## config.mk

```make
export PLATFORM = asap7
export DESIGN_NAME = byte_pack_lanes
export DESIGN_NICKNAME = d
export VERILOG_FILES = /design/src/rtl/byte_pack_lanes.sv
export SDC_FILE = /design/constraint.sdc
export NUM_CORES = 1
export LEC_CHECK = 0
export BUFFER_PORTS_ARGS = -buffer_cell BUFx4_ASAP7_75t_R
export CAP_MARGIN = 0
export CORE_ASPECT_RATIO = 0.8
export CORE_MARGIN = 1
export CORE_UTILIZATION = 50
export CORNER = WC
export DETAILED_ROUTE_END_ITERATION = 6
export GPL_TIMING_DRIVEN = 1
export PLACE_DENSITY = 0.74
export SYNTH_ARGS = -nofsm -noshare
export SYNTH_HDL_FRONTEND = slang
export SYNTH_SLANG_ARGS = --single-unit
```

## constraint.sdc

```tcl
# times in ps, capacitances in fF
create_clock -name clk -period 423 [get_ports clk]
set_input_delay 84.6 -clock clk [delete_from_list [all_inputs] [get_ports clk]]
set_output_delay 84.6 -clock clk [all_outputs]
set_load 0.5 [all_outputs]
```

## src/rtl/byte_pack_lanes.sv

```systemverilog
// Packs a val/rdy byte stream into NBYTES-wide words with a per-lane enable mask.
// Define BYTE_PACK_BIG_ENDIAN_EN to place the first byte of each word in the most significant lane.
module byte_pack_lanes #(
    parameter int unsigned NBYTES = 2
) (
    input  logic                  clk,
    input  logic                  reset,
    input  logic                  in_val,
    output logic                  in_rdy,
    input  logic [7:0]            in_data,
    input  logic                  in_last,
    output logic                  out_val,
    input  logic                  out_rdy,
    output logic [8*NBYTES-1:0]   out_data,
    output logic [NBYTES-1:0]     out_en
);

    localparam int unsigned DW = 8 * NBYTES;
    localparam int unsigned CW = $clog2(NBYTES);

    typedef enum logic {
        S_IDLE  = 1'b0,
        S_ACCUM = 1'b1
    } state_t;

    state_t            r_state;
    state_t            w_state_nxt;
    logic [CW-1:0]     r_cnt;
    logic [CW-1:0]     w_cnt_nxt;
    logic [DW-1:0]     r_acc;
    logic [DW-1:0]     w_acc_nxt;
    logic [NBYTES-1:0] r_acc_mask;
    logic [NBYTES-1:0] w_acc_mask_nxt;
    logic [DW-1:0]     r_obuf;
    logic [DW-1:0]     w_obuf_nxt;
    logic [NBYTES-1:0] r_obuf_en;
    logic [NBYTES-1:0] w_obuf_en_nxt;
    logic              r_out_val;
    logic              w_out_val_nxt;

    logic              w_in_rdy;
    logic              w_in_xfer;
    logic              w_emit;
    logic [CW-1:0]     w_lane;
    logic [DW-1:0]     w_acc_new;
    logic [NBYTES-1:0] w_mask_new;

    // Lane selection and the word as it would look with the incoming byte merged in
    always_comb begin
`ifdef BYTE_PACK_BIG_ENDIAN_EN
        w_lane = CW'(NBYTES - 1) - r_cnt;
`else
        w_lane = r_cnt;
`endif
        w_acc_new  = r_acc | (DW'(in_data) << {w_lane, 3'b000});
        w_mask_new = r_acc_mask | (NBYTES'(1) << w_lane);
        w_in_rdy   = !r_out_val || out_rdy;
        w_in_xfer  = in_val && w_in_rdy;
        w_emit     = w_in_xfer && ((r_cnt == CW'(NBYTES - 1)) || in_last);
    end

    // Next-state, accumulator and output-buffer update
    always_comb begin
        w_state_nxt    = r_state;
        w_cnt_nxt      = r_cnt;
        w_acc_nxt      = r_acc;
        w_acc_mask_nxt = r_acc_mask;
        w_obuf_nxt     = r_obuf;
        w_obuf_en_nxt  = r_obuf_en;
        w_out_val_nxt  = r_out_val;

        if (r_out_val && out_rdy) begin
            w_out_val_nxt = 1'b0;
        end

        if (w_emit) begin
            w_obuf_nxt     = w_acc_new;
            w_obuf_en_nxt  = w_mask_new;
            w_out_val_nxt  = 1'b1;
            w_acc_nxt      = '0;
            w_acc_mask_nxt = '0;
            w_cnt_nxt      = '0;
        end else if (w_in_xfer) begin
            w_acc_nxt      = w_acc_new;
            w_acc_mask_nxt = w_mask_new;
            w_cnt_nxt      = r_cnt + CW'(1);
        end

        case (r_state)
            S_IDLE:  if (w_in_xfer && !w_emit) w_state_nxt = S_ACCUM;
            S_ACCUM: if (w_emit)               w_state_nxt = S_IDLE;
            default: w_state_nxt = S_IDLE;
        endcase
    end

    always_ff @(posedge clk) begin
        if (reset) begin
            r_state    <= S_IDLE;
            r_cnt      <= '0;
            r_acc      <= '0;
            r_acc_mask <= '0;
            r_obuf     <= '0;
            r_obuf_en  <= '0;
            r_out_val  <= 1'b0;
        end else begin
            r_state    <= w_state_nxt;
            r_cnt      <= w_cnt_nxt;
            r_acc      <= w_acc_nxt;
            r_acc_mask <= w_acc_mask_nxt;
            r_obuf     <= w_obuf_nxt;
            r_obuf_en  <= w_obuf_en_nxt;
            r_out_val  <= w_out_val_nxt;
        end
    end

    assign in_rdy   = w_in_rdy;
    assign out_val  = r_out_val;
    assign out_data = r_obuf;
    assign out_en   = r_obuf_en;

endmodule

```

# Word-level counts from Yosys, hierarchy flattened
# Index checks and enable logic that the tools add are counted.
# W data, S select, Z words.
# word_totals
inputBits	13
out_inout_bits	20
register_bits	38
# op_classes
bitwise	2
n_reduce_logical	8
add_sub_neg	1
shift	2
n_mux	2
# op_table
op	n
$or A16 B16 Y16	1
$shl A8 B4 Y16	1
$logic_and A1 B1 Y1	3
$logic_or A1 B1 Y1	2
$mux W1	2
$or A2 B2 Y2	1
$reduce_bool A2 Y1	1
$reduce_or A2 Y1	1
$shl A1 B1 Y2 const A	1
$add A1 B1 Y1 const B	1
$logic_not A1 Y1	1

# Longest topological paths before layout
# Gate-level depths: netlist of run 1.
# logic_depth
ltp_word	5
ltp_mapped	6

# Least setup slack after synthesis of run 1
# Ideal clock, no wire load.
# synth_timing
path_kind	register to register
startpoint	register r_out_val, in the netlist out_val
endpoint	register r_acc[14]
period_less_slack_ps	322.0
slack_ps	101.0
required_ps	396.2
stages_incl_launch_ff	6
t_arrival_ps	295.2
path_cell_list	DFFHQNx1 > OR2x2 > BUFx6f > AND4x1 > OA211x2 > BUFx6f
# synth_between
elab_chain_len	5
# synth_lines
element	line_no	source
start: declaration	38	logic r_out_val;
start signal: assignment	112	r_out_val <= w_out_val_nxt;
$logic_not A1 Y1 (*)	57	w_in_rdy = !r_out_val || out_rdy;
$logic_or A1 B1 Y1 (*)	57	
$logic_and A1 B1 Y1 (*)	58	w_in_xfer = in_val && w_in_rdy;
$logic_and A1 B1 Y1	59	w_emit = w_in_xfer && ((r_cnt == CW'(NBYTES - 1)) || in_last);
$reduce_or A2 Y1 (no line)	-	
end signal: assignment	108	r_acc <= w_acc_nxt;
end: declaration	30	logic [DW-1:0] r_acc;
# Every way passes the cells marked *; elsewhere a longest branch is shown, timed or not.
# A chain may end at the register's enable or synchronous reset.

# Worst setup path after layout of run 1
# layout_timing
startpoint	register r_out_val, in the netlist out_val
endpoint	output in_rdy
# layout_between
elab_chain_len	2
# layout_lines
element	line_no	source
$logic_not A1 Y1	57	
$logic_or A1 B1 Y1	57	
end: declaration	9	output logic in_rdy,
# No other way between the ends.

==> impl_metrics.ini, run 1 <==
[status]
status = finished clean

[floorplanning]
die_w_um = 10.3
initial_core_util_pct = 51.6
rows = 24
core_um2 = 53.2
fp.dieH_um = 8.62
io_pins = 33
die_area_um2 = 88.7

[cts]
cts_tree = done
clkTransAtPathRegs_ps = 52
clock_latency_ps = 79
cts_hold_buf = 0
ctsRootBufferMaster = BUFx2
cts-buffers-inserted = 5
clock_path_buffers = 2
clkSinkCount = 38
htreeDepth = 2

[yosys]
synth_fp_nets = 225
syn_inst = 212
synth_top_area_cell = DFFHQNx1
ys_types = 19
synth_commonest_cells = INVx1, DFFHQNx1, AND3x1, OA211x2, BUFx2
ys_ff_latch = 38
netlist_area_um2 = 27.4
async_reset_ff_share_pct = 0
yosys.cell_count.top_type = INVx1
syn_area_per_cell_um2 = 0.129
ys_top_cells_by_area = DFFHQNx1, AOI221x1, OA211x2
synth_ff_type = DFFHQNx1
seq_area_frac_synth_pct = 40.4
yosys.area.top_type_share_pct = 40.4
yosys_warnings = 1

[setup_path]
cp_slowest_stage_delay_ps = 88
crit_path_end_kind = primary output
required_ps = 338
worstPathArrival_ps = 301
startpoint_type = flop
critPathMaxFanout = 23
slowest_stage = DFFHQNx1
critical_path_class = reg2out
crit_path_cell_trace = OR2x4, BUFx4
crit_family = flip-flops
critPathBufInv = 1

[flow_run]
cap_violations = 0

[finish]
layout-drive-gt1-share_pct = 31.7
final_cell_area_um2 = 30.2
synthToLayoutAreaGrowth_pct = 10.0
fill_cells = 284
antennaDiodeCount = 0
nNetsFinal = 240

[place]
io_buffers = 32
placed_cell_area_um2 = 29.5
finalWeightedCongestion = 0.497
hpwl_um = 340

[power]
power_leakage_uw = 0.360
power_density_nw_per_um2 = 5680
p_comb_share_pct = 21.4
p_sw_share_pct = 27.8
ir_drop_uv = 1430
p_int_uw = 124
switchingPower_uw = 47.7
pwr-share-clk_pct = 23.8
pwr-share-seq_pct = 54.9
power.total_uw = 172

[timing]
layout_min_cycle_time_ps = 386
hold_violations = 0
setup-violations-final = 0
drv_slew = 0
fmax_ghz = 2.59
fin_crit_sh_pct = 91.2
fin_skew_ps = 8.28
worstMarginPinSlew_ps = 108
relSlewSlack_pct = 66.2
rsz0062_at_grt = no
totalNegativeSetupSlack_ps = 0

[worst_hold_path]
hold_class = in2reg

[detailed_routing]
wirelength_um = 477
viasPerCell = 6.49
drt_iter0_drc = 53
antenna_left = 0
via_count = 1784
detail_route.wl_per_cell_um = 1.73
first_pass_iters = 4
drc = 0

[global_routing]
grt_pass1_wl_um = 796
grt_use_total_pct = 6.90
grt_overflow = 0
grt_start_max_net_pins = 24
grt_pass1_vias = 1680
[per-layer routing]
metal / share of wire [%] / GRT usage, % / wire length, um / vias up
M1: - / - / - / 736
M2: 45 / 16.5 / 216 / 938
M3: 44 / 12.5 / 208 / 94
M4: 9.0 / 3.26 / 43 / 16
M5: 1.7 / 1.46 / 8 / 0
M6: 0 / 0 / 0 / 0
M7: 0 / 0 / 0 / -
[flip-flops by register name, summed over array words and instances (netlist names)]
signal      cells
out_val         1
out_data       16
r_acc          16
out_en          2
r_cnt           1
r_acc_mask      2
[power by group through the flow]
| stage | Sequential, uW | Clock [uW] | Combinational (uW) |
|---|---|---|---|
| floorplan | 97.1 | 0 | 28.2 |
| global placement | 97.9 | 0 | 36.2 |
| detailed placement | 98.0 | 0 | 36.2 |
| CTS | 94.2 | 41.0 | 36.8 |
| global route | 94.6 | 43.2 | 38.6 |
| finish | 94.1 | 40.8 | 36.7 |
[worst paths after layout]
check,start,to,slack [ps],cells past startpoint
hold reg to reg,r_acc_mask[0],out_en[0],85,1
setup / recovery,out_val,in_rdy,37,2
setup reg to reg,out_val,r_acc[3],65,5
hold / removal,reset,out_val,48,2
[layout make-up]
cell class / instances / area, um2 / share of cell area (%)
timing repair buffer: 39 / 3.85 / 12.8
clock inverter: 1 / 0.0729 / 0.242
multi-input combinational: 99 / 11.3 / 37.6
clock buffer: 6 / 0.481 / 1.59
inverter: 44 / 1.95 / 6.47
tap: 48 / 1.40 / 4.64
sequential: 38 / 11.1 / 36.7
[stage by stage]
step                      instances  hold slack [ps]  util, %  setup WS, ps
after detailed placement        267             84.4     55.5          66.4
after CTS                       275             46.8     56.7          37.7
final                           275             47.9     56.7          37.1
after global placement          267             84.0     55.5          68.8
after global routing            275             43.7     56.7          26.6
after floorplan                 212             81.1        -           101
[worst register-to-register path: stages, from the launching register on]
cell,delay (ps)
DFFHQNx1,88
BUFx2,47
OAI21x1,39
AO21x2,64
BUFx2,57
AND3x1,43
[cell usage in the layout, fill, tap and decap left out, types with 5 or more instances in the layout]
cell type / count
INVx1: 42
AOI221x1: 13
AO21x1: 16
AND3x1: 20
NOR2x1: 5
OA211x2: 20
OAI21x1: 9
BUFx4: 32
AND4x1: 9
BUFx2: 11
DFFHQNx1: 38
[repair_timing]
| item | CTS | global route |
|---|---|---|
| setup endpoints to repair | 1 | 0 |
| setup buffers | 1 | 0 |
| gates resized for setup | 1 | 0 |
[logic make-up after synthesis]
group                  count (synthesis)  share of synthesized area (%)
AOI/OAI and AO/OA                     62                           29.0
DFF                                   38                           40.4
buffers and inverters                 75                           18.3
and+or+nand+nor                       37                           12.3
Power figures use the tool's default switching activity.
==> run 2, diff against run 1 <==
ABC_AREA = 1   (was not set)
==> impl_metrics.ini, run 2 <==
[floorplanning]
rows = 23
io_pins = 33
core_um2 = 50.0
die_area_um2 = 85.6
die_w_um = 10.1
initial_core_util_pct = 52.5
fp.dieH_um = 8.48

[place]
dp_cells = 277
finalWeightedCongestion = 0.498
hpwl_um = 297
pre_cts_ws_ps = 50.1
io_buffers = 32

[cts]
clkTransAtPathRegs_ps = 57
cts-buffers-inserted = 5
clock_path_buffers = 2
cts_tree = done
cts_resized = 0
ctsRootBufferMaster = BUFx2
htreeDepth = 2
clkSinkCount = 38
cts_post_setup_buffers_inserted = 0
cts_hold_buf = 0
clock_latency_ps = 80

[detailed_routing]
wl_m2_um = 164
wirelength_um = 401
first_pass_iters = 2
drc = 0
wl_m3_um = 191
viasPerCell = 5.95
detail_route.wl_per_cell_um = 1.41
via_count = 1697
dr_wl_m4_um = 29
antenna_left = 0
drt_iter0_drc = 22

[setup_path]
startpoint_type = flop
required_ps = 479
critPathMaxFanout = 17
rrSetupSlack_ps = 62
crit_path_end_kind = flop
critical_path_class = reg2reg
rr_worst_depth = 4
r2r-start = out_val
r2r-end = out_data[5]
crit_path_end = out_data[5]
crit_start = out_val
worstPathArrival_ps = 417

[timing]
drv_slew = 0
fmax_ghz = 2.77
fin_skew_ps = 7.68
worst_slack_ps = 62.1
rsz0062_at_grt = no
totalNegativeSetupSlack_ps = 0
setup-violations-final = 0
fin_crit_sh_pct = 85.3
worstMarginPinSlew_ps = 162
relSlewSlack_pct = 49.5
hold_violations = 0
layout_min_cycle_time_ps = 361

[global_routing]
grt_overflow = 0
grt_use_total_pct = 6.44
grt_pass1_wl_um = 687
grt_use_m4_pct = 2.84
grt_pass1_vias = 1613
top_usage_layer = M2
grt_use_m3_pct = 12.0
grt_start_max_net_pins = 20
use_m2_pct = 14.4

[finish]
layout_common_cells = DFFHQNx1, INVx1, OAI21x1, BUFx4, NAND2x1
final_common_cell = DFFHQNx1
nNetsFinal = 251
layout-drive-gt1-share_pct = 21.3
synthToLayoutAreaGrowth_pct = 17.3
finalNonFillerCells = 285
antennaDiodeCount = 0

[status]
status = finished clean

[yosys]
ys_ff_latch = 38
synth_fp_nets = 218
synth_ff_type = DFFHQNx1
syn_area_per_cell_um2 = 0.128
yosys.area.top_type_share_pct = 42.3
syn_inst = 205
ys_top_cells_by_area = DFFHQNx1, OAI21x1, AOI21x1
synth_top_area_cell = DFFHQNx1
ys_types = 15
yosys.cell_count.top_type = DFFHQNx1
netlist_area_um2 = 26.2
async_reset_ff_share_pct = 0
seq_area_frac_synth_pct = 42.3
yosys_warnings = 1
synth_commonest_cells = DFFHQNx1, INVx1, OAI21x1, NAND2x1, AOI21x1

[worst_hold_path]
hold_class = in2reg
min_path_cells = 2

[power]
power_density_nw_per_um2 = 5740
ir_drop_uv = 2320
power_leakage_uw = 0.373

[flow_run]
cap_violations = 0
## run 2: cell count changes in the layout (fill, tap and decap cells not counted), moves of 3 or more
cell / before / now
AND3x1: 20 / 0
INVx1: 42 / 37
AOI21x1: 2 / 21
OAI21x1: 9 / 36
OA211x2: 20 / 0
BUFx2: 11 / 8
AOI221x1: 13 / 0
NAND2x1: 0 / 23
AND4x1: 9 / 0
NOR2x1: 5 / 17
## run 2: final cells by class
class / count / area, um2
flip-flops and latches: 38 / 11.1
well taps: 46 / 1.34
multi-input cells: 116 / 11.9
repair buffers: 38 / 3.81
clock buffers: 7 / 0.773
clock inverters: 1 / 0.0729
fillers: 285 / 19.2
inverters: 39 / 1.74
## run 2: worst max-delay path, stage by stage (launching register included)
cell and delay (ps):
DFFHQNx1 105, OAI21x1 69, BUFx2 106, OAI21x1 35, AOI21x1 20
## run 2: how the worst min path moves through the flow
stage	from	endpoint
final	reset	out_data[9]
after global routing	reset	out_data[6]
after CTS	reset	out_data[6]
after detailed placement	r_acc_mask[1]	r_acc_mask[1]
after global placement	r_acc_mask[0]	r_acc_mask[0]
after floorplan	r_acc_mask[0]	r_acc_mask[0]
## run 2: report_power, final
group	internal (uW)	total [uW]	switching [uW]
clock	25.8	53.6	27.8
sequential	88.4	89.8	1.29
combinational	12.9	33.2	20.1
total	127	177	49.2
## run 2: cells by family after synthesis
kind of cell	synth area share, %
AND/OR/NAND/NOR	14.5
buffers and inverters	12.2
AO/OA/AOI/OAI	31.1
flip-flops	42.3
## run 2: layer usage
metal / share of wire [%] / up-vias
M1: - / 703
M2: 41 / 898
M3: 48 / 70
M4: 7.2 / 26
M5: 3.7 / 0
M6: 0 / 0
M7: 0 / -
## run 2: per-stage QoR
stage | area (um2) | power [uW] | utilization (%) | hold WS [ps]
floorplan | 26.2 | 120 | - | 79.7
global route | 30.7 | 182 | 61.5 | 46.7
detailed placement | 29.9 | 127 | 59.8 | 82.4
finish | 30.7 | 177 | 61.5 | 52.5
global placement | 29.9 | 127 | 59.8 | 82.5
CTS | 30.7 | 178 | 61.5 | 51.7
==> run 3, diff against run 2 <==
GPL_TIMING_DRIVEN = 0   (was 1)
==> impl_metrics.ini, run 3 (synthesis gave the netlist of run 2 again) <==
[status]
status = finished clean

[floorplanning]
io_pins = 33
die_area_um2 = 85.6
die_w_um = 10.1
initial_core_util_pct = 52.5
rows = 23
core_um2 = 50.0
fp.dieH_um = 8.48

[power]
ir_drop_uv = 2320
power_leakage_uw = 0.397
power_density_nw_per_um2 = 6080

[detailed_routing]
via_count = 1664
antenna_left = 0
wl_m3_um = 202
drt_iter0_drc = 17
viasPerCell = 5.74
wl_m2_um = 188
first_pass_iters = 3
drc = 0
detail_route.wl_per_cell_um = 1.52
dr_wl_m4_um = 27
wirelength_um = 441

[timing]
hold_violations = 0
fin_skew_ps = 6.49
drv_slew = 0
totalNegativeSetupSlack_ps = 0
fin_crit_sh_pct = 83.3
worstMarginPinSlew_ps = 103
layout_min_cycle_time_ps = 352
setup-violations-final = 0
rsz0062_at_grt = no
relSlewSlack_pct = 67.7
fmax_ghz = 2.84

[cts]
cts_resized = 0
htreeDepth = 2
clock_path_buffers = 2
clkSinkCount = 38
cts-buffers-inserted = 5
clkTransAtPathRegs_ps = 59
cts_hold_buf = 0
clock_latency_ps = 80
cts_tree = done
ctsRootBufferMaster = BUFx2
cts_post_setup_buffers_inserted = 0

[setup_path]
rr_worst_depth = 5
r2r-start = out_val
r2r-end = out_data[11]
crit_path_end_kind = primary output
worstPathArrival_ps = 268
required_ps = 338
critical_path_class = reg2out
critPathMaxFanout = 3
startpoint_type = flop
rrSetupSlack_ps = 76

[global_routing]
grt_pass1_wl_um = 713
grt_use_total_pct = 6.87
grt_pass1_vias = 1545
grt_start_max_net_pins = 13
grt_overflow = 0

[flow_run]
cap_violations = 0

[finish]
final_cell_area_um2 = 31.8
nNetsFinal = 256
fill_cells = 281
synthToLayoutAreaGrowth_pct = 21.5
antennaDiodeCount = 0
final_common_cell = DFFHQNx1
layout_common_cells = DFFHQNx1, INVx1, OAI21x1, BUFx4, NAND2x1
layout-drive-gt1-share_pct = 23.0

[worst_hold_path]
hold_start = reset
hold-path-endpoint = out_data[14]
hold_class = in2reg
min_path_cells = 2

[place]
placed_cell_area_um2 = 30.7
io_buffers = 31
finalWeightedCongestion = 0.487
hpwl_um = 320
[run 3: how the worst max path moves through the flow]
stage / depth (start not counted) / endpoint / startpoint
floorplan: 5 / out_data[10] / out_val
detailed placement: 6 / out_data[11] / out_rdy
global route: 3 / in_rdy / out_val
CTS: 3 / in_rdy / out_val
global placement: 6 / out_data[11] / out_rdy
finish: 3 / in_rdy / out_val
[run 3: layout make-up]
cell class	instances	area, um2	area share [%]
clock buffers	8	1.12	3.53
multi-input cells	116	11.9	37.5
repair buffers	31	3.16	9.94
inverters	39	1.74	5.45
well taps	46	1.34	4.21
plain buffers	12	1.46	4.58
flip-flops and latches	38	11.1	34.8
[run 3: routing by layer]
layer / track usage, % / vias up / share of wire, %
M4: 2.65 / 26 / 6.1
M6: 0 / 0 / 0
M2: 15.8 / 860 / 43
M1: - / 713 / -
M5: 3.17 / 0 / 5.2
M7: 0 / - / 0
M3: 12.2 / 65 / 46
[run 3: report_power, final]
group | switching [uW] | internal [uW] | total, uW | leakage, uW
Clock | 28.9 | 39.1 | 68.0 | 0.0207
Combinational | 20.8 | 14.7 | 35.8 | 0.277
Sequential | 1.28 | 88.5 | 89.8 | 0.0991
[run 3: worst max-delay path, stage by stage (launching register included)]
cell and delay (ps):
DFFHQNx1 104, NOR2x1 31, INVx1 15, BUFx4 39
[run 3: through the flow]
| stage | utilization, % | power [uW] | hold slack, ps | worst slack (ps) | instances |
|---|---|---|---|---|---|
| 6_report | 63.7 | 194 | 13.3 | 70.8 | 290 |
| 5_1_grt | 63.7 | 199 | 5.84 | 57.7 | 290 |
| 4_1_cts | 63.7 | 195 | 9.97 | 68.5 | 290 |
| 3_5_place_dp | 61.5 | 130 | 82.8 | 61.0 | 282 |
| 3_3_place_gp | 61.5 | 129 | 82.2 | 62.2 | 282 |
| 2_1_floorplan | - | 120 | 79.7 | 106 | 205 |
